This design was run with modified .lib files in place of the original ASAP7 PDK's. Gate delays, capacitances and power were changed (see the excerpt below), so these are not the results of the original ASAP7. The PDK's .lef, .gds and wire RC files are unchanged.

### src/rtl/multi_queue_output_arbiter.sv
// rtl/multi_queue_output_arbiter.sv - round-robin packet-locking arbiter merging queue streams onto one link
// Grants one queue per packet, holds it to the last flit, and drives a registered output stage.
module multi_queue_output_arbiter #(
    parameter int QUEUE_COUNT = 4,
    parameter int DATA_WIDTH  = 32,
    localparam int QID_WIDTH  = (QUEUE_COUNT > 1) ? $clog2(QUEUE_COUNT) : 1
) (
    input  logic                                  clk,
    input  logic                                  rst,
    input  logic [QUEUE_COUNT-1:0]                queue_enable,
    input  logic [QUEUE_COUNT-1:0]                in_valid,
    output logic [QUEUE_COUNT-1:0]                in_ready,
    input  logic [QUEUE_COUNT-1:0][DATA_WIDTH-1:0] in_data,
    input  logic [QUEUE_COUNT-1:0]                in_last,
    output logic                                  out_valid,
    input  logic                                  out_ready,
    output logic [DATA_WIDTH-1:0]                 out_data,
    output logic                                  out_last,
    output logic [QID_WIDTH-1:0]                  out_queue,
    output logic                                  busy
);

    typedef enum logic {IDLE, LOCKED} state_t;

    state_t                 state, state_next;
    logic [QID_WIDTH-1:0]   cur, cur_next;
    logic [QID_WIDTH-1:0]   last_grant, last_grant_next;
    logic [QID_WIDTH-1:0]   winner, sel;
    logic [QUEUE_COUNT-1:0] cand;
    logic                   found, load, xfer, busy_next;

    assign load = !out_valid || out_ready;
    assign cand = in_valid & queue_enable;

    // Circular search starting just after the previous grant.
    always_comb begin
        found  = 1'b0;
        winner = '0;
        for (int k = 1; k <= QUEUE_COUNT; k++) begin
            if (!found && cand[QID_WIDTH'((int'(last_grant) + k) % QUEUE_COUNT)]) begin
                found  = 1'b1;
                winner = QID_WIDTH'((int'(last_grant) + k) % QUEUE_COUNT);
            end
        end
    end

    always_comb begin
        state_next      = state;
        cur_next        = cur;
        last_grant_next = last_grant;
        busy_next       = busy;
        in_ready        = '0;
        sel             = (state == IDLE) ? winner : cur;
        // A locked queue keeps its ready even while its valid is low, so the lock is never lost.
        if (load && (state == LOCKED || found)) begin
            in_ready[sel] = 1'b1;
        end
        xfer = in_valid[sel] && in_ready[sel];
        if (xfer) begin
            if (state == IDLE) begin
                last_grant_next = winner;
            end
            cur_next   = sel;
            state_next = in_last[sel] ? IDLE : LOCKED;
            busy_next  = !in_last[sel];
        end
    end

    always_ff @(posedge clk or posedge rst) begin
        if (rst) begin
            state      <= IDLE;
            cur        <= '0;
            last_grant <= QID_WIDTH'(QUEUE_COUNT - 1);
            busy       <= 1'b0;
        end else begin
            state      <= state_next;
            cur        <= cur_next;
            last_grant <= last_grant_next;
            busy       <= busy_next;
        end
    end

    always_ff @(posedge clk or posedge rst) begin
        if (rst) begin
            out_valid <= 1'b0;
            out_data  <= '0;
            out_last  <= 1'b0;
            out_queue <= '0;
        end else if (xfer) begin
            out_valid <= 1'b1;
            out_data  <= in_data[sel];
            out_last  <= in_last[sel];
            out_queue <= sel;
        end else if (out_ready) begin
            out_valid <= 1'b0;
        end
    end

endmodule

### config.mk
export PLATFORM = asap7
export DESIGN_NAME = multi_queue_output_arbiter
export DESIGN_NICKNAME = d
export VERILOG_FILES = /design/src/rtl/multi_queue_output_arbiter.sv
export SDC_FILE = /design/constraint.sdc
export NUM_CORES = 1
export LEC_CHECK = 0
export BC_NLDM_LIB_FILES = /design/modified/asap7sc7p5t_AO_RVT_FF_nldm_211120.lib /design/modified/asap7sc7p5t_INVBUF_RVT_FF_nldm_220122.lib /design/modified/asap7sc7p5t_OA_RVT_FF_nldm_211120.lib /design/modified/asap7sc7p5t_SIMPLE_RVT_FF_nldm_211120.lib /design/modified/asap7sc7p5t_SEQ_RVT_FF_nldm_220123.lib
export BUFFER_PORTS_ARGS = -buffer_cell BUFx2_ASAP7_75t_R
export CAP_MARGIN = 10
export CORE_MARGIN = 1
export CORE_UTILIZATION = 40
export CORNER = BC
export DETAILED_ROUTE_END_ITERATION = 7
export PLACE_DENSITY = 0.71
export SYNTH_ARGS = -nofsm -noshare
export SYNTH_HDL_FRONTEND = slang
export SYNTH_SLANG_ARGS = --single-unit
### constraint.sdc
# times in ps, capacitances in fF
create_clock -name clk -period 375 [get_ports clk]
set_clock_uncertainty 5 [all_clocks]
set_input_delay 37.5 -clock clk [delete_from_list [all_inputs] [get_ports clk]]
set_output_delay 37.5 -clock clk [all_outputs]
set_load 1 [all_outputs]
### asap7_excerpts/config.mk
# Excerpt of asap7/config.mk
# A value set with ?= is a default, which the design's own settings replace.
export DONT_USE_CELLS          = *x1p*_ASAP7* *xp*_ASAP7*
export DONT_USE_CELLS          += SDF* ICG*
export IO_PLACER_H             ?= M4
export IO_PLACER_V             ?= M5
export MIN_ROUTING_LAYER       ?= M2
export MIN_CLK_ROUTING_LAYER   ?= M4
export MAX_ROUTING_LAYER       ?= M7
### asap7_excerpts/tech.lef
# Excerpt of asap7/lef/asap7_tech_1x_201209.lef
LAYER M2
  TYPE ROUTING ;
  DIRECTION HORIZONTAL ;
  WIDTH 0.018 ;
  PITCH 0.045 0.036 ;
END M2
LAYER M3
  TYPE ROUTING ;
  DIRECTION VERTICAL ;
  PITCH 0.036 ;
  WIDTH 0.018 ;
END M3
LAYER M4
  TYPE ROUTING ;
  DIRECTION HORIZONTAL ;
  PITCH 0.048 ;
  WIDTH 0.024 ;
END M4
LAYER M5
  TYPE ROUTING ;
  DIRECTION VERTICAL ;
  PITCH 0.048 ;
  WIDTH 0.024 ;
END M5
LAYER M6
  TYPE ROUTING ;
  DIRECTION HORIZONTAL ;
  PITCH 0.064 ;
  WIDTH 0.032 ;
END M6
LAYER M7
  TYPE ROUTING ;
  DIRECTION VERTICAL ;
  PITCH 0.064 ;
  WIDTH 0.032 ;
  TYPE ROUTING ;
  DIRECTION VERTICAL ;
END M7
# Excerpt of asap7/lef/asap7sc7p5t_28_R_1x_220121a.lef
SITE asap7sc7p5t
  CLASS CORE ;
  SIZE 0.054 BY 0.270 ;
END asap7sc7p5t
### asap7_excerpts/setRC.tcl
# Excerpt of asap7/setRC.tcl
# kohm/um and fF/um, for estimates until the routed wires are extracted.
set_layer_rc -layer M2 -resistance 4.62311E-02 -capacitance 1.84542E-01
set_layer_rc -layer M3 -resistance 3.63251E-02 -capacitance 1.53955E-01
set_layer_rc -layer M4 -resistance 2.03083E-02 -capacitance 1.89434E-01
set_layer_rc -layer M5 -resistance 1.93005E-02 -capacitance 1.71593E-01
set_layer_rc -layer M6 -resistance 1.18619E-02 -capacitance 1.76146E-01
set_layer_rc -layer M7 -resistance 1.25311E-02 -capacitance 1.47030E-01
set_wire_rc -signal -resistance 3.23151E-02 -capacitance 1.73323E-01
set_wire_rc -clock -resistance 5.13971E-02 -capacitance 1.44549E-01
### asap7_excerpts/modified/cells.lib
/* Modified .lib (not the original ASAP7 values) */
/* An excerpt, not the whole library; the values are the modified ones that the flow read. It holds,
   for a selection of cell families, the type with the most total area after synthesis (run 1). It
   also covers part of the worst setup path after synthesis (run 1). Delay tables are given for some
   arcs of that path, cut to the rows and columns near its slews and loads. The other tables are
   samples, cut to their first index points. Units and nominal conditions, the same in each file,
   are given once. Everything else is left out. */
/* /design/modified/asap7sc7p5t_AO_RVT_FF_nldm_211120.lib (modified) */
library (asap7sc7p5t_AO_RVT_FF_nldm_211120) {
  delay_model : table_lookup;
  capacitive_load_unit (1,ff);
  leakage_power_unit : "1pW";
  time_unit : "1ps";
  voltage_unit : "1V";
  input_threshold_pct_fall : 50;
  input_threshold_pct_rise : 50;
  nom_voltage : 0.77;
  output_threshold_pct_fall : 50;
  output_threshold_pct_rise : 50;
  slew_lower_threshold_pct_fall : 10;
  slew_lower_threshold_pct_rise : 10;
  slew_upper_threshold_pct_fall : 90;
  slew_upper_threshold_pct_rise : 90;
  lu_table_template (delay_template_7x7_x1) {
    variable_1 : input_net_transition;
    variable_2 : total_output_net_capacitance;
  }
  cell (AO21x2_ASAP7_75t_R) {
    area : 0.10206;
    leakage_power () {
      value : 76.6506;
    }
    pin (Y) {
      direction : output;
      function : "(A1 * A2) + (B)";
      max_capacitance : 92.16;
      timing () {
        related_pin : "A2";
        timing_sense : positive_unate;
        timing_type : combinational;
        cell_rise (delay_template_7x7_x1) {
          index_1 ("5, 10, 20, 40");
          index_2 ("1.44, 2.88");
          values ( \
            "16.1251, 18.8362", \
            "17.736, 20.4043", \
            "20.5204, 23.217", \
            "24.5473, 27.2871" \
          );
        }
      }
    }
    pin (A1) {
      direction : input;
      capacitance : 0.693991;
    }
    pin (A2) {
      direction : input;
      capacitance : 0.711825;
    }
    pin (B) {
      direction : input;
      capacitance : 0.712108;
    }
  }
}
/* /design/modified/asap7sc7p5t_INVBUF_RVT_FF_nldm_220122.lib (modified) */
library (asap7sc7p5t_INVBUF_RVT_FF_nldm_211120) {
  lu_table_template (delay_template_7x7_x1) {
    variable_1 : input_net_transition;
    variable_2 : total_output_net_capacitance;
  }
  cell (BUFx2_ASAP7_75t_R) {
    area : 0.0729;
    leakage_power () {
      value : 52.1872;
    }
    pin (Y) {
      direction : output;
      function : "A";
      max_capacitance : 92.16;
    }
    pin (A) {
      direction : input;
      capacitance : 0.617435;
    }
  }
  cell (BUFx6f_ASAP7_75t_R) {
    area : 0.1458;
    pin (Y) {
      direction : output;
      function : "A";
      max_capacitance : 184.32;
      timing () {
        related_pin : "A";
        timing_sense : positive_unate;
        timing_type : combinational;
        cell_fall (delay_template_7x7_x1) {
          index_1 ("10, 20, 40");
          index_2 ("5.76, 11.52");
          values ( \
            "15.2838, 18.0999", \
            "18.4464, 21.2109", \
            "23.0418, 25.9345" \
          );
        }
      }
    }
    pin (A) {
      direction : input;
      capacitance : 1.42648;
    }
  }
  cell (INVx1_ASAP7_75t_R) {
    area : 0.04374;
    leakage_power () {
      value : 20.5482;
    }
    pin (Y) {
      direction : output;
      function : "!A";
      max_capacitance : 46.08;
      timing () {
        related_pin : "A";
        timing_sense : negative_unate;
        timing_type : combinational;
        cell_rise (delay_template_7x7_x1) {
          index_1 ("5, 10");
          index_2 ("0.72, 1.44");
          values ( \
            "8.7517, 12.0794", \
            "11.2422, 14.9131" \
          );
        }
      }
    }
    pin (A) {
      direction : input;
      capacitance : 0.779436;
    }
  }
}
/* /design/modified/asap7sc7p5t_OA_RVT_FF_nldm_211120.lib (modified) */
library (asap7sc7p5t_OA_RVT_FF_nldm_211120) {
  lu_table_template (delay_template_7x7_x1) {
    variable_1 : input_net_transition;
    variable_2 : total_output_net_capacitance;
  }
  cell (OA211x2_ASAP7_75t_R) {
    area : 0.11664;
    pin (Y) {
      direction : output;
      function : "(A1 * B * C) + (A2 * B * C)";
      max_capacitance : 92.16;
      timing () {
        related_pin : "A2";
        timing_sense : positive_unate;
        timing_type : combinational;
        cell_fall (delay_template_7x7_x1) {
          index_1 ("5, 10");
          index_2 ("1.44, 2.88");
          values ( \
            "23.8202, 26.8132", \
            "25.2065, 28.1877" \
          );
        }
      }
    }
    pin (A1) {
      direction : input;
      capacitance : 0.698104;
    }
    pin (A2) {
      direction : input;
      capacitance : 0.735841;
    }
    pin (B) {
      direction : input;
      capacitance : 0.563752;
    }
    pin (C) {
      direction : input;
      capacitance : 0.576967;
    }
  }
  cell (OAI21x1_ASAP7_75t_R) {
    area : 0.11664;
    leakage_power () {
      value : 72.3439;
    }
    pin (Y) {
      direction : output;
      function : "(!A1 * !A2) + (!B)";
      max_capacitance : 46.08;
    }
    pin (A1) {
      direction : input;
      capacitance : 1.59858;
    }
    pin (A2) {
      direction : input;
      capacitance : 1.39181;
    }
    pin (B) {
      direction : input;
      capacitance : 1.77877;
    }
  }
}
/* /design/modified/asap7sc7p5t_SIMPLE_RVT_FF_nldm_211120.lib (modified) */
library (asap7sc7p5t_SIMPLE_RVT_FF_nldm_250407) {
  lu_table_template (delay_template_7x7) {
    variable_1 : input_net_transition;
    variable_2 : total_output_net_capacitance;
  }
  power_lut_template (power_template_7x7) {
    variable_1 : input_transition_time;
    variable_2 : total_output_net_capacitance;
  }
  cell (AND3x1_ASAP7_75t_R) {
    area : 0.08748;
    cell_leakage_power : 39.3342;
    leakage_power () {
      value : 39.3342;
    }
    pin (Y) {
      direction : output;
      function : "(A * B * C)";
      max_capacitance : 46.08;
      timing () {
        related_pin : "A";
        timing_sense : positive_unate;
        timing_type : combinational;
        cell_fall (delay_template_7x7) {
          index_1 ("10, 20");
          index_2 ("0.72, 1.44");
          values ( \
            "17.4455, 20.262", \
            "20.9867, 23.9059" \
          );
        }
      }
      internal_power () {
        related_pin : "C";
        rise_power (power_template_7x7) {
          index_1 ("5, 10");
          index_2 ("0.72, 1.44");
          values ( \
            "0.315049, 0.323604", \
            "0.305759, 0.314222" \
          );
        }
      }
    }
    pin (A) {
      direction : input;
      capacitance : 0.842785;
    }
    pin (B) {
      direction : input;
      capacitance : 0.790057;
    }
    pin (C) {
      direction : input;
      capacitance : 0.832588;
    }
  }
  cell (NAND2x1_ASAP7_75t_R) {
    area : 0.08748;
    cell_leakage_power : 35.0509;
    leakage_power () {
      value : 35.0509;
    }
    pin (Y) {
      direction : output;
      function : "(!A) + (!B)";
      max_capacitance : 46.08;
      timing () {
        related_pin : "A";
        timing_sense : negative_unate;
        timing_type : combinational;
        cell_rise (delay_template_7x7) {
          index_1 ("5, 10, 20");
          index_2 ("0.72, 1.44");
          values ( \
            "8.91818, 11.2208", \
            "10.8031, 13.1194", \
            "14.1384, 16.8945" \
          );
        }
      }
    }
    pin (A) {
      direction : input;
      capacitance : 0.981872;
    }
    pin (B) {
      direction : input;
      capacitance : 0.9833;
    }
  }
  cell (NOR2x1_ASAP7_75t_R) {
    area : 0.08748;
    cell_leakage_power : 26.1476;
    leakage_power () {
      value : 26.1476;
    }
    pin (Y) {
      direction : output;
      function : "(!A * !B)";
      max_capacitance : 46.08;
      timing () {
        related_pin : "A";
        timing_sense : negative_unate;
        timing_type : combinational;
        cell_rise (delay_template_7x7) {
          index_1 ("5, 10, 20");
          index_2 ("0.72, 1.44");
          values ( \
            "11.2577, 14.392", \
            "13.2798, 16.5141", \
            "15.8849, 19.7412" \
          );
        }
      }
    }
    pin (A) {
      direction : input;
      capacitance : 1.26375;
    }
    pin (B) {
      direction : input;
      capacitance : 1.28086;
    }
  }
  cell (OR3x2_ASAP7_75t_R) {
    area : 0.10206;
    pin (Y) {
      direction : output;
      function : "(A) + (B) + (C)";
      max_capacitance : 92.16;
      timing () {
        related_pin : "B";
        timing_sense : positive_unate;
        timing_type : combinational;
        cell_fall (delay_template_7x7) {
          index_1 ("10, 20");
          index_2 ("2.88, 5.76");
          values ( \
            "41.8278, 48.9105", \
            "45.1831, 52.2699" \
          );
        }
      }
    }
    pin (A) {
      direction : input;
      capacitance : 0.811668;
    }
    pin (B) {
      direction : input;
      capacitance : 0.760286;
    }
    pin (C) {
      direction : input;
      capacitance : 0.797826;
    }
  }
  cell (OR4x1_ASAP7_75t_R) {
    area : 0.10206;
    cell_leakage_power : 33.4621;
    leakage_power () {
      value : 33.4621;
    }
    pin (Y) {
      direction : output;
      function : "(A) + (B) + (C) + (D)";
      max_capacitance : 46.08;
      internal_power () {
        related_pin : "D";
        rise_power (power_template_7x7) {
          index_1 ("5, 10, 20");
          index_2 ("0.72, 1.44, 2.88");
          values ( \
            "0.377868, 0.390172, 0.401405", \
            "0.374595, 0.387102, 0.397443", \
            "0.370415, 0.379173, 0.389469" \
          );
        }
      }
    }
    pin (A) {
      direction : input;
      capacitance : 0.814593;
    }
    pin (B) {
      direction : input;
      capacitance : 0.76092;
    }
    pin (C) {
      direction : input;
      capacitance : 0.759294;
    }
    pin (D) {
      direction : input;
      capacitance : 0.781749;
    }
  }
  cell (TIEHIx1_ASAP7_75t_R) {
    area : 0.04374;
    cell_leakage_power : 0.501611;
    leakage_power () {
      value : 0.501611;
    }
    pin (H) {
      direction : output;
      function : "1";
    }
  }
}
/* /design/modified/asap7sc7p5t_SEQ_RVT_FF_nldm_220123.lib (modified) */
library (asap7sc7p5t_SEQ_RVT_FF_nldm_220123) {
  lu_table_template (delay_template_7x7) {
    variable_1 : input_net_transition;
    variable_2 : total_output_net_capacitance;
  }
  power_lut_template (passive_power_template_7x1) {
    variable_1 : input_transition_time;
  }
  cell (DFFASRHQNx1_ASAP7_75t_R) {
    area : 0.37908;
    leakage_power () {
      value : 118.216;
    }
    pin (QN) {
      direction : output;
      function : "IQN";
      max_capacitance : 46.08;
      timing () {
        related_pin : "CLK";
        timing_sense : non_unate;
        timing_type : rising_edge;
        cell_fall (delay_template_7x7) {
          index_1 ("5, 10");
          index_2 ("0.72, 1.44");
          values ( \
            "39.079, 43.2715", \
            "40.7184, 44.9164" \
          );
        }
      }
    }
    pin (CLK) {
      direction : input;
      capacitance : 0.588688;
      internal_power () {
        when : "(!D * !RESETN * !SETN * !QN)";
        rise_power (passive_power_template_7x1) {
          index_1 ("5, 10");
          values ( \
            "0.464955, 0.458227" \
          );
        }
      }
    }
    pin (D) {
      direction : input;
      capacitance : 0.729412;
    }
    pin (RESETN) {
      direction : input;
      capacitance : 0.939404;
    }
    pin (SETN) {
      direction : input;
      capacitance : 1.36242;
    }
    ff (IQN,IQNN) {
      clear : "!SETN";
      clocked_on : "CLK";
      next_state : "!D";
      preset : "!RESETN";
    }
  }
}
The following results are with the modified .lib, not the original.
* The excerpt's cells in the synthesized netlist (run 1)
** Cells by type
- DFFASRHQNx1 :: number 39, area of all instances 14.784 um2
- AND3x1 :: number 168, area of all instances 14.697 um2
- OR4x1 :: number 33, area of all instances 3.368 um2
- BUFx2 :: number 31, area of all instances 2.260 um2
- AO21x2 :: number 19, area of all instances 1.939 um2
- INVx1 :: number 42, area of all instances 1.837 um2
- NAND2x1 :: number 7, area of all instances 0.612 um2
- OAI21x1 :: number 5, area of all instances 0.583 um2
- NOR2x1 :: number 5, area of all instances 0.437 um2
- BUFx6f :: number 1, area of all instances 0.146 um2
- OA211x2 :: number 1, area of all instances 0.117 um2
- OR3x2 :: number 1, area of all instances 0.102 um2
- TIEHIx1 :: number 1, area of all instances 0.044 um2
- other types (22) :: number 66, area of all instances 7.713 um2
- total :: number 419, area of all instances 48.639 um2

* Worst setup path after synthesis (run 1), arc by arc
OpenSTA, ideal clock, no wires.
** Launch
- Path kind :: register to register
- Clock arrival at the launching flip-flop :: 0.0 ps
** Arcs
- DFFASRHQNx1 :: timing arc CLK -> QN, edges rise -> fall, input transition 0.0 ps, fanout 1, load capacitance 1.42 fF, arc delay 41.5 ps, arrival at the output 41.5 ps
- BUFx6f :: timing arc A -> Y, edges fall -> fall, input transition 20.3 ps, fanout 8, load capacitance 7.85 fF, arc delay 19.5 ps, arrival at the output 61.0 ps
- AND3x1 :: timing arc A -> Y, edges fall -> fall, input transition 10.6 ps, fanout 1, load capacitance 0.74 fF, arc delay 17.7 ps, arrival at the output 78.8 ps
- OA211x2 :: timing arc A2 -> Y, edges fall -> fall, input transition 9.1 ps, fanout 3, load capacitance 2.67 fF, arc delay 27.5 ps, arrival at the output 106.3 ps
- OR3x2 :: timing arc B -> Y, edges fall -> fall, input transition 15.5 ps, fanout 4, load capacitance 4.67 fF, arc delay 48.1 ps, arrival at the output 154.4 ps
- OAI22x1 :: timing arc B2 -> Y, edges fall -> rise, input transition 28.2 ps, fanout 5, load capacitance 3.21 fF, arc delay 24.1 ps, arrival at the output 178.5 ps
- BUFx3 :: timing arc A -> Y, edges rise -> rise, input transition 33.8 ps, fanout 10, load capacitance 8.14 fF, arc delay 25.6 ps, arrival at the output 204.1 ps
- BUFx3 :: timing arc A -> Y, edges rise -> rise, input transition 20.3 ps, fanout 10, load capacitance 8.33 fF, arc delay 23.2 ps, arrival at the output 227.4 ps
- AND3x1 :: timing arc C -> Y, edges rise -> rise, input transition 20.3 ps, fanout 1, load capacitance 0.75 fF, arc delay 28.1 ps, arrival at the output 255.5 ps
- OR4x1 :: timing arc B -> Y, edges rise -> rise, input transition 14.2 ps, fanout 1, load capacitance 0.71 fF, arc delay 19.5 ps, arrival at the output 274.9 ps
- AO21x2 :: timing arc A2 -> Y, edges rise -> rise, input transition 10.9 ps, fanout 1, load capacitance 0.73 fF, arc delay 16.7 ps, arrival at the output 291.6 ps
** End of the path
- Data arrival time :: 291.6 ps
- Data required time :: 354.3 ps
- Path slack :: 62.7 ps

The following results are with the modified .lib, not the original.
==> impl_metrics.csv, run 1 <==
group,metric,value,unit
status,run_status,"complete, no violations",
final_layout,area.sequential,14.8,um^2
route,drt-pass1-iter-count,4,
sta,layout_min_cycle_time,367,ps
place,port-buffer-count,183,
yosys,synthDominantCellAreaShare,30.4,%
power,internal-power,0.00107,W
yosys,postSynthRegisterBits,39,
route,m3_wirelength,639,um
route,routed-wl-m4,224,um
final_layout,post_route_cells_drive_above_1_share,40.5,%
floorplanning,die_outline_area,170,um^2
place,place.gp.congestion,0.545,
global_route,groute.usage.overall,9.80,%
setup_path,worstPathCellList,"INVx1 -> AND5x2 -> OR3x2 -> OA22x2 -> BUFx6f -> AND2x2 -> BUFx2",
global_route,grt_max_degree,69,
global_route,grt_overflow_total,0,
setup_path,worst_ep_arrival_time,325,ps
sta,final-hold-violation-count,0,
setup_path,slowest_stage,"DFFASRHQNx1_ASAP7_75t_R",
yosys,synth.area.top_cells,"DFFASRHQNx1_ASAP7_75t_R (30%), AND3x1_ASAP7_75t_R (30%), OR4x1_ASAP7_75t_R (6.9%)",
yosys,postSynth.asyncResetShare,100,%
route,vias,4903,
cts,cts-buffers-inserted,5,
final_layout,diodes,0,
cts,clk_transition_reported_paths,20,ps
setup_path,crit_path_start_kind,"flip-flop",
power,power.clock.fraction,6.4,%
yosys,mappedNetlistArea,48.6,um^2
floorplanning,fp.coreArea,118,um^2
floorplanning,fp-row-count,40,
route,avgViaCountPerCell,6.96,
cts,h-tree-depth,2,
final_layout,fill_cells,675,
route,detail_route.wirelength,1.41,mm
sta,worst_slew_margin_rel,65.2,%
setup_path,critPathRequiredTime,333,ps
route,remaining_drc_errors,0,
global_route,via_count_of_the_first_global_routing_pass,4633,
setup_path,path_class,"reg2out",
place,dp.cells,694,
power,p_comb_share,72.0,%
power,share_seq_of_total_power,21.6,%
yosys,synth_ff_type,"DFFASRHQNx1_ASAP7_75t_R",
cts,hold_buffers,0,
place,pre_cts_slack,33.3,ps
power,p_per_area,28600,nW/um^2
sta,achievable-frequency,2.72,GHz
floorplanning,floorplan.die.height,13.0,um
cts,worstSkewPairLatency,44,ps
route,detail_route.iter0.violations,145,
yosys,syn_avg_cell_area,0.116,um^2
route,m2_routed_length,469,um
final_layout,multi_input_gate_area,28.2,um^2
run,max_cap_viol_count,0,
cts,cts_tree,"built",
sta,timing.final.setup_violations,0,
place,dp_hpwl,1.04,mm
floorplanning,initial_utilization,41.1,%
yosys,yosys.area.top_type,"DFFASRHQNx1_ASAP7_75t_R",
power,irDropWorstVdd,9090,uV
power,p_sw_share,42.2,%
sta,setup_ws,7.73,ps
final_layout,instances_no_fill,704,
route,wl_per_cell,2.01,um
sta,slew_viol_final,0,
sta,final.period_utilization,97.9,%
sta,worst_slew_pin_slew,111,ps
sta,setup-tns-final,0,ps
setup_path,element_type_at_the_critical_path_end,"primary output",
sta,grt_setup_unrepaired,"false",
yosys,ys_warn_count,1,
floorplanning,io-pin-count,184,
cts,cts.root.buffer_cell,"BUFx4_ASAP7_75t_R",
hold_path,holdCritPathClass,"in2reg",
yosys,sequential_cell_area_fraction_in_the_yosys_report,30.4,%
final_layout,synthToLayoutAreaGrowth,33.6,%
power,static-leakage-power,22.6,nW
route,uppermost_layer_routed,"M5",
floorplanning,die_width,13.0,um
setup_path,worst_path_dominant_cell_family,"simple AND/OR/NAND/NOR gates",
setup_path,number_of_buffer_and_inverter_stages_on_the_critical_path,3,
power,p_sw,0.000784,W
setup_path,cpPeakStageDelay,57,ps
route,remaining_antenna_violation_count_after_routing,0,
setup_path,critical_path_peak_fanout,30,
cts,cts_sinks,39,
yosys,synth.lib_cells_used.distinct,35,
cts,clock_tree.buffer_depth,2,
final_layout,final_nets,766,
global_route,grt_first_pass_wirelength,2.16,mm
yosys,netlist_instances,419,
[final cells by class]
class	instances	area share, %
Clock inverter	1	0.0898
Inverter	43	2.94
Multi-Input combinational cell	294	43.4
Sequential cell	39	22.8
Tie cell	39	2.63
Timing Repair Buffer	201	23.6
Tap cell	80	3.59
Clock buffer	7	1.01
[per-layer routing]
layer | GRT usage [%] | up-vias
M3 | 18.4 | 384
M1 | - | 1861
M2 | 21.6 | 2565
M6 | 0 | 0
M7 | 0 | -
M4 | 5.34 | 93
M5 | 2.97 | 0
[through the flow]
step | power [W] | hold WS, ps | area (um^2) | utilization [%]
floorplan | 0.00156 | 43.7 | 50.3 | -
global placement | 0.00171 | 46.0 | 63.8 | 53.9
detailed placement | 0.00172 | 46.3 | 63.8 | 53.9
CTS | 0.00185 | 8.28 | 64.8 | 54.7
global route | 0.00192 | 8.42 | 65.0 | 54.9
finish | 0.00186 | 9.01 | 65.0 | 54.9
[power groups by stage]
stage                     Combinational, W  Clock (W)  Sequential, W
after floorplan                    0.00116          0       0.000402
after global placement             0.00130          0       0.000412
after detailed placement           0.00131          0       0.000413
after CTS                          0.00133   0.000120       0.000402
after global routing               0.00139   0.000123       0.000404
final                              0.00134   0.000118       0.000401
[flip-flops by register name, indices dropped and copies added, names as in the netlist]
signal	cells
out_data	32
cur	2
out_last	1
state	1
out_valid	1
last_grant	2
[cell families after synthesis]
logic type             share of synthesized area [%]
flip-flops                                      30.4
other                                         0.0899
buffers and inverters                           11.8
AO/OA/AOI/OAI                                   13.9
AND/OR/NAND/NOR                                 43.9
[timing repair]
action,CTS,global route
setup buffers,1,1
gates resized for setup,5,2
endpoints found under the setup margin,3,4
endpoints found under the hold margin,0,0
[placed cells by master, fill, tap and decap left out, types with 3 or more instances in the layout]
cell type                netlist  routed
OR2x2_ASAP7_75t_R              4       4
AOI21x1_ASAP7_75t_R            3       3
BUFx2_ASAP7_75t_R             31     185
AND3x1_ASAP7_75t_R           168     168
DFFASRHQNx1_ASAP7_75t_R       39      39
NAND2x1_ASAP7_75t_R            7       7
INVx2_ASAP7_75t_R              1       3
AND2x2_ASAP7_75t_R             5       5
OAI21x1_ASAP7_75t_R            5       5
AO21x1_ASAP7_75t_R            22      22
BUFx4_ASAP7_75t_R              0       5
NOR2x1_ASAP7_75t_R             5       3
AO21x2_ASAP7_75t_R            19      19
BUFx3_ASAP7_75t_R              6      12
BUFx6f_ASAP7_75t_R             1       5
INVx1_ASAP7_75t_R             42      41
TIEHIx1_ASAP7_75t_R            1      39
OR4x1_ASAP7_75t_R             33      33
OR3x1_ASAP7_75t_R              3       3
[tightest hold or removal path, delay by kind of cell]
family	cells	cell delay [ps]
compound gates	1	16
buf+inv	2	19
[path summary, 6_finish.rpt]
kind / endpoint / depth (start not counted) / slack, ps / startpoint
min in group asynchronous: out_data[24] / 3 / 22 / rst
worst max-delay path: in_ready[0] / 7 / 8 / last_grant[1]
max in group asynchronous: last_grant[1] / 3 / 288 / rst
worst max register to register: out_data[31] / 8 / 22 / last_grant[1]
worst min register to register: cur[1] / 1 / 47 / cur[1]
worst min-delay path: out_valid / 3 / 9 / out_ready
[cell usage after synthesis, drive strengths merged (2+ instances only)]
master	count
OR2	4
AND4	2
AND3	168
BUF	42
NOR2	5
AO21	41
OA31	2
OR3	4
INV	43
DFFASRHQN	39
AO31	2
OA22	2
AND2	5
NAND2	9
AOI21	3
OAI21	5
OR4	33
Power figures use the tool's default switching activity.
==> inputs of run 2 (changes only) <==
--- a/config.mk
+++ b/config.mk
@@ -8,6 +8,7 @@
 export BC_NLDM_LIB_FILES = /design/modified/asap7sc7p5t_AO_RVT_FF_nldm_211120.lib /design/modified/asap7sc7p5t_INVBUF_RVT_FF_nldm_220122.lib /design/modified/asap7sc7p5t_OA_RVT_FF_nldm_211120.lib /design/modified/asap7sc7p5t_SIMPLE_RVT_FF_nldm_211120.lib /design/modified/asap7sc7p5t_SEQ_RVT_FF_nldm_220123.lib
 export BUFFER_PORTS_ARGS = -buffer_cell BUFx2_ASAP7_75t_R
 export CAP_MARGIN = 10
+export CORE_ASPECT_RATIO = 0.7
 export CORE_MARGIN = 1
 export CORE_UTILIZATION = 40
 export CORNER = BC
==> constraint.sdc (replaced) <==
# times in ps, capacitances in fF
create_clock -name clk -period 420 [get_ports clk]
set_clock_uncertainty 5 [all_clocks]
set_input_delay 42 -clock clk [delete_from_list [all_inputs] [get_ports clk]]
set_output_delay 42 -clock clk [all_outputs]
set_load 1 [all_outputs]
The following results are with the modified .lib, not the original.
==> run 2 against run 1 <==
  * Flip-flop and latch count unchanged
  * Final cell count decreased by 3.0%
  * Largest cell class unchanged
  * Die area increased by 0.40%
  * Utilization is 0.48 points lower
==> impl_metrics.csv, run 2 (synthesized netlist as in run 1, its figures left out) <==
group,metric,value,unit
cts,cts_tree,"built",
setup_path,worst_ep_arrival_time,368,ps
hold_path,min_delay_path_depth,3,
global_route,grt_first_pass_wirelength,2.25,mm
setup_path,critical_path_peak_fanout,46,
setup_path,path_class,"reg2out",
place,dp_hpwl,1.11,mm
final_layout,final_nets,760,
sta,achievable-frequency,2.41,GHz
hold_path,holdCritPathClass,"in2reg",
final_layout,post_route_cells_drive_above_1_share,39.5,%
sta,slew_viol_final,0,
cts,post-cts-setup-buffers,0,
setup_path,r2r_end,"out_data[0]",
final_layout,fill_cells,658,
route,remaining_drc_errors,0,
cts,post_cts_resized,0,
route,detail_route.wirelength,1.49,mm
floorplanning,die_outline_area,170,um^2
power,static-leakage-power,22.0,nW
setup_path,crit_path_start_kind,"flip-flop",
final_layout,finalInstanceArea,63.6,um^2
global_route,via_count_of_the_first_global_routing_pass,4661,
setup_path,worstPathCellList,"INVx1 -> AND5x2 -> OR3x2 -> OAI22x1 -> BUFx6f -> AND2x2 -> BUFx2",
sta,final-hold-violation-count,0,
sta,worst_slew_pin_slew,207,ps
route,avgViaCountPerCell,7.30,
status,run_status,"complete, no violations",
floorplanning,fp.coreArea,117,um^2
route,vias,4985,
floorplanning,die_width,15.2,um
cts,cts_sinks,39,
power,p_sw_share,43.0,%
power,irDropWorstVdd,6130,uV
setup_path,critPathRequiredTime,373,ps
global_route,groute.usage.overall,10.3,%
sta,grt_setup_unrepaired,"false",
floorplanning,initial_utilization,41.6,%
power,power.clock.fraction,6.4,%
power,p_comb_share,71.2,%
setup_path,timing.reg2reg.setup_slack,35,ps
floorplanning,floorplan.die.height,11.2,um
cts,h-tree-depth,2,
final_layout,most_flops_register,"out_data",
power,share_seq_of_total_power,22.5,%
cts,clock_tree.buffer_depth,2,
final_layout,most_frequent_cells_in_the_layout,"BUFx2_ASAP7_75t_R (183), AND3x1_ASAP7_75t_R (168), INVx1_ASAP7_75t_R (41)",
setup_path,worst_path_dominant_cell_family,"simple AND/OR/NAND/NOR gates",
floorplanning,fp-row-count,33,
cts,hold_buffers,0,
final_layout,area.sequential,14.8,um^2
place,port-buffer-count,183,
route,detail_route.iter0.violations,210,
route,wl_per_cell,2.18,um
final_layout,largest_register_ffs,32,
setup_path,element_type_at_the_critical_path_end,"primary output",
setup_path,crit_start,"last_grant[1]",
hold_path,hold_start,"out_ready",
setup_path,worstRegToRegCells,8,
setup_path,slowest_stage,"DFFASRHQNx1_ASAP7_75t_R",
sta,final.period_utilization,98.8,%
sta,worst_slew_margin_rel,35.3,%
sta,layout_min_cycle_time,415,ps
power,internal-power,0.000921,W
sta,setup-tns-final,0,ps
setup_path,cpPeakStageDelay,73,ps
final_layout,multi_input_gate_area,28.1,um^2
sta,timing.final.setup_violations,0,
final_layout,synthToLayoutAreaGrowth,30.8,%
run,max_cap_viol_count,0,
floorplanning,io-pin-count,184,
power,p_per_area,25400,nW/um^2
route,remaining_antenna_violation_count_after_routing,0,
cts,worstSkewPairLatency,44,ps
setup_path,number_of_buffer_and_inverter_stages_on_the_critical_path,3,
route,drt-pass1-iter-count,4,
global_route,grt_overflow_total,0,
place,place_area,62.9,um^2
final_layout,commonest_non_fill_non_tap_cell_in_the_layout,"BUFx2_ASAP7_75t_R",
final_layout,layout_top_registers,"out_data (32), cur (2), last_grant (2)",
cts,clk_transition_reported_paths,19,ps
power,p_sw,0.000695,W
final_layout,diodes,0,
cts,cts.root.buffer_cell,"BUFx4_ASAP7_75t_R",
setup_path,r2r_start,"last_grant[1]",
cts,cts-buffers-inserted,5,
hold_path,timing.hold.worst_endpoint,"out_valid",
place,place.gp.congestion,0.602,
global_route,grt_max_degree,69,
-- run 2: changes by cell type in the layout (fill, tap and decap cells not counted) --
| cell | previous run | this run |
|---|---|---|
| NOR2x2_ASAP7_75t_R | 2 | 0 |
| BUFx6f_ASAP7_75t_R | 5 | 2 |
| BUFx10_ASAP7_75t_R | 1 | 0 |
| BUFx2_ASAP7_75t_R | 185 | 183 |
| NOR2x1_ASAP7_75t_R | 3 | 5 |
| BUFx4f_ASAP7_75t_R | 0 | 1 |
| BUFx3_ASAP7_75t_R | 12 | 10 |
-- run 2: power groups by stage --
stage               Combinational (W)  Clock [W]  Sequential, W
detailed placement            0.00114          0       0.000369
CTS                           0.00114   0.000104       0.000363
global route                  0.00119   0.000108       0.000366
finish                        0.00115   0.000103       0.000363
global placement              0.00113          0       0.000368
floorplan                     0.00103          0       0.000359
-- run 2: worst max path at each step --
stage | end | cells past startpoint | slack (ps)
after global routing | in_ready[3] | 7 | 4
after floorplan | out_data[10] | 10 | 108
after global placement | out_data[23] | 8 | 55
final | in_ready[1] | 7 | 5
after detailed placement | out_data[13] | 8 | 50
after CTS | in_ready[2] | 7 | 19
-- run 2: tightest hold or removal path: cells and delay by family --
| kind | cells | cell delay (ps) |
|---|---|---|
| buffers and inverters | 2 | 20 |
| AOI/OAI and AO/OA | 1 | 17 |
-- run 2: cell type report --
type	instances	area share, %
multi-input combinational	294	44.2
clock inverter	1	0.0917
inverter	43	3.00
timing repair buffer	195	22.8
sequential	39	23.2
tap	66	3.03
clock buffer	6	0.986
tie	39	2.68
-- run 2: through the flow --
stage | cells | hold slack [ps] | setup WS, ps | utilization, % | power [W]
final | 683 | 16.8 | 5.15 | 54.4 | 0.00162
after global routing | 683 | 18.2 | 3.66 | 54.4 | 0.00166
after CTS | 683 | 16.3 | 19.0 | 54.4 | 0.00161
after detailed placement | 676 | 48.0 | 50.4 | 53.8 | 0.00151
after global placement | 676 | 46.4 | 55.3 | 53.8 | 0.00150
after floorplan | 457 | 43.7 | 108 | - | 0.00139
-- run 2: routing by layer --
metal	GRT usage [%]	routed length, um	up-vias
M1	-	-	1848
M2	23.4	529	2563
M3	18.8	630	484
M4	5.76	259	90
M5	2.64	66	0
M6	0	0	0
M7	0	0	-
==> inputs of run 3 (changes only) <==
--- a/config.mk
+++ b/config.mk
@@ -14,6 +14,7 @@
 export CORNER = BC
 export DETAILED_ROUTE_END_ITERATION = 7
 export PLACE_DENSITY = 0.71
+export RECOVER_POWER = 50
 export SYNTH_ARGS = -nofsm -noshare
 export SYNTH_HDL_FRONTEND = slang
 export SYNTH_SLANG_ARGS = --single-unit
The following results are with the modified .lib, not the original.
==> run 3 against run 2 <==
  * Clock-buffer cell count did not move
  * Wire length stayed put
  * Non-clock buffer count unchanged
  * Combinational power about the same
  * Die area unchanged
  * Final area barely moved
  * Register-to-register slack about the same
  * Utilization about the same
  * Via count stayed put
  * Worst setup slack unchanged
  * Sequential power is essentially flat
  * Flip-flop and latch count unchanged
  * Critical path type unchanged
  * Critical endpoint unchanged
  * Highest routed layer unchanged
==> impl_metrics.csv, run 3 (synthesized netlist as in run 1, its figures left out) <==
group,metric,value,unit
status,run_status,"complete, no violations",
route,drt-pass1-iter-count,4,
final_layout,commonest_non_fill_non_tap_cell_in_the_layout,"BUFx2_ASAP7_75t_R",
cts,clk_transition_reported_paths,19,ps
cts,post_cts_resized,0,
place,dp_hpwl,1.11,mm
setup_path,worstPathCellList,"INVx1 -> AND5x2 -> OR3x2 -> OAI22x1 -> BUFx6f -> AND2x2 -> BUFx2",
sta,slew_viol_final,0,
cts,h-tree-depth,2,
setup_path,worst_path_dominant_cell_family,"simple AND/OR/NAND/NOR gates",
global_route,grt_first_pass_wirelength,2.25,mm
route,avgViaCountPerCell,7.30,
route,remaining_drc_errors,0,
cts,cts.root.buffer_cell,"BUFx4_ASAP7_75t_R",
route,remaining_antenna_violation_count_after_routing,0,
place,place_area,62.9,um^2
power,p_comb_share,71.2,%
setup_path,number_of_buffer_and_inverter_stages_on_the_critical_path,3,
final_layout,diodes,0,
cts,hold_buffers,0,
cts,clock_tree.buffer_depth,2,
sta,setup_ws,5.15,ps
floorplanning,floorplan.die.height,11.2,um
floorplanning,io-pin-count,184,
power,p_sw_share,43.0,%
global_route,via_count_of_the_first_global_routing_pass,4661,
place,pre_cts_slack,50.4,ps
global_route,groute.usage.overall,10.3,%
setup_path,element_type_at_the_critical_path_end,"primary output",
power,p_sw,0.000695,W
final_layout,finalInstanceArea,63.6,um^2
floorplanning,die_outline_area,170,um^2
sta,timing.final.setup_violations,0,
final_layout,largest_register_ffs,32,
place,place.gp.congestion,0.602,
sta,achievable-frequency,2.41,GHz
final_layout,fill_cells,660,
setup_path,cpPeakStageDelay,73,ps
cts,cts_tree,"built",
place,port-buffer-count,183,
setup_path,slowest_stage,"DFFASRHQNx1_ASAP7_75t_R",
final_layout,final_nets,760,
cts,post-cts-setup-buffers,0,
floorplanning,die_width,15.2,um
final_layout,most_flops_register,"out_data",
sta,grt_setup_unrepaired,"false",
sta,layout_min_cycle_time,415,ps
setup_path,worst_ep_arrival_time,368,ps
power,power.clock.fraction,6.4,%
setup_path,critical_path_peak_fanout,46,
setup_path,crit_path_start_kind,"flip-flop",
sta,setup-tns-final,0,ps
cts,cts_sinks,39,
run,max_cap_viol_count,0,
route,detail_route.wirelength,1.49,mm
setup_path,path_class,"reg2out",
setup_path,critPathRequiredTime,373,ps
final_layout,post_route_cells_drive_above_1_share,39.4,%
sta,worst_slew_pin_slew,295,ps
power,share_seq_of_total_power,22.5,%
power,p_per_area,25400,nW/um^2
setup_path,timing.reg2reg.setup_slack,35,ps
sta,final-hold-violation-count,0,
final_layout,synthToLayoutAreaGrowth,30.7,%
final_layout,layout_top_registers,"out_data (32), cur (2), last_grant (2)",
floorplanning,fp-row-count,33,
route,wl_per_cell,2.18,um
hold_path,holdCritPathClass,"in2reg",
cts,worstSkewPairLatency,44,ps
route,vias,4985,
floorplanning,initial_utilization,41.6,%
final_layout,most_frequent_cells_in_the_layout,"BUFx2_ASAP7_75t_R (184), AND3x1_ASAP7_75t_R (168), INVx1_ASAP7_75t_R (42)",
power,static-leakage-power,22.0,nW
power,irDropWorstVdd,6130,uV
sta,final.period_utilization,98.8,%
cts,cts-buffers-inserted,5,
global_route,grt_max_degree,69,
floorplanning,fp.coreArea,117,um^2
route,detail_route.iter0.violations,210,
power,internal-power,0.000921,W
sta,finalHoldWorstSlack,16.8,ps
global_route,grt_overflow_total,0,
sta,worst_slew_margin_rel,7.68,%
==> run 3: metal layers <==
| metal | up-vias | wire length (um) | global-route usage (%) |
|---|---|---|---|
| M1 | 1848 | - | - |
| M2 | 2563 | 529 | 23.4 |
| M3 | 484 | 630 | 18.8 |
| M4 | 90 | 259 | 5.76 |
| M5 | 0 | 66 | 2.64 |
| M6 | 0 | 0 | 0 |
| M7 | - | 0 | 0 |
==> run 3: area by class of cell <==
class	instances	area, um^2	area share (%)
sequential	39	14.8	23.3
tap	66	1.92	3.03
multi-input combinational	294	28.1	44.2
timing repair buffer	195	14.5	22.8
tie	39	1.71	2.68
clock buffer	6	0.627	0.986
clock inverter	1	0.0583	0.0917
inverter	43	1.90	2.98
==> run 3: worst paths after layout <==
| check | start | cells past startpoint | end |
|---|---|---|---|
| max | last_grant[1] | 7 | in_ready[1] |
| min reg2reg | cur[1] | 1 | cur[1] |
| max reg2reg | last_grant[1] | 8 | out_data[0] |
| max in group asynchronous | rst | 3 | last_grant[1] |
| min in group asynchronous | rst | 2 | out_data[4] |
| min | out_ready | 3 | out_valid |
==> run 3: power by group through the flow <==
stage | registers [W] | clock network [W] | logic (W)
after detailed placement | 0.000369 | 0 | 0.00114
final | 0.000363 | 0.000103 | 0.00115
after floorplan | 0.000359 | 0 | 0.00103
after global placement | 0.000368 | 0 | 0.00113
after CTS | 0.000363 | 0.000104 | 0.00114
after global routing | 0.000366 | 0.000108 | 0.00119
==> run 3: metrics by stage <==
stage / total power [W] / util (%) / instances
after floorplan: 0.00139 / - / 457
after global placement: 0.00150 / 53.8 / 676
after detailed placement: 0.00151 / 53.8 / 676
after CTS: 0.00161 / 54.4 / 683
after global routing: 0.00166 / 54.4 / 683
final: 0.00162 / 54.4 / 683
==> run 3: tightest hold or removal path: cells and delay by family <==
family | cells | cell delay [ps]
AO/OA/AOI/OAI | 1 | 17
buffers and inverters | 2 | 20
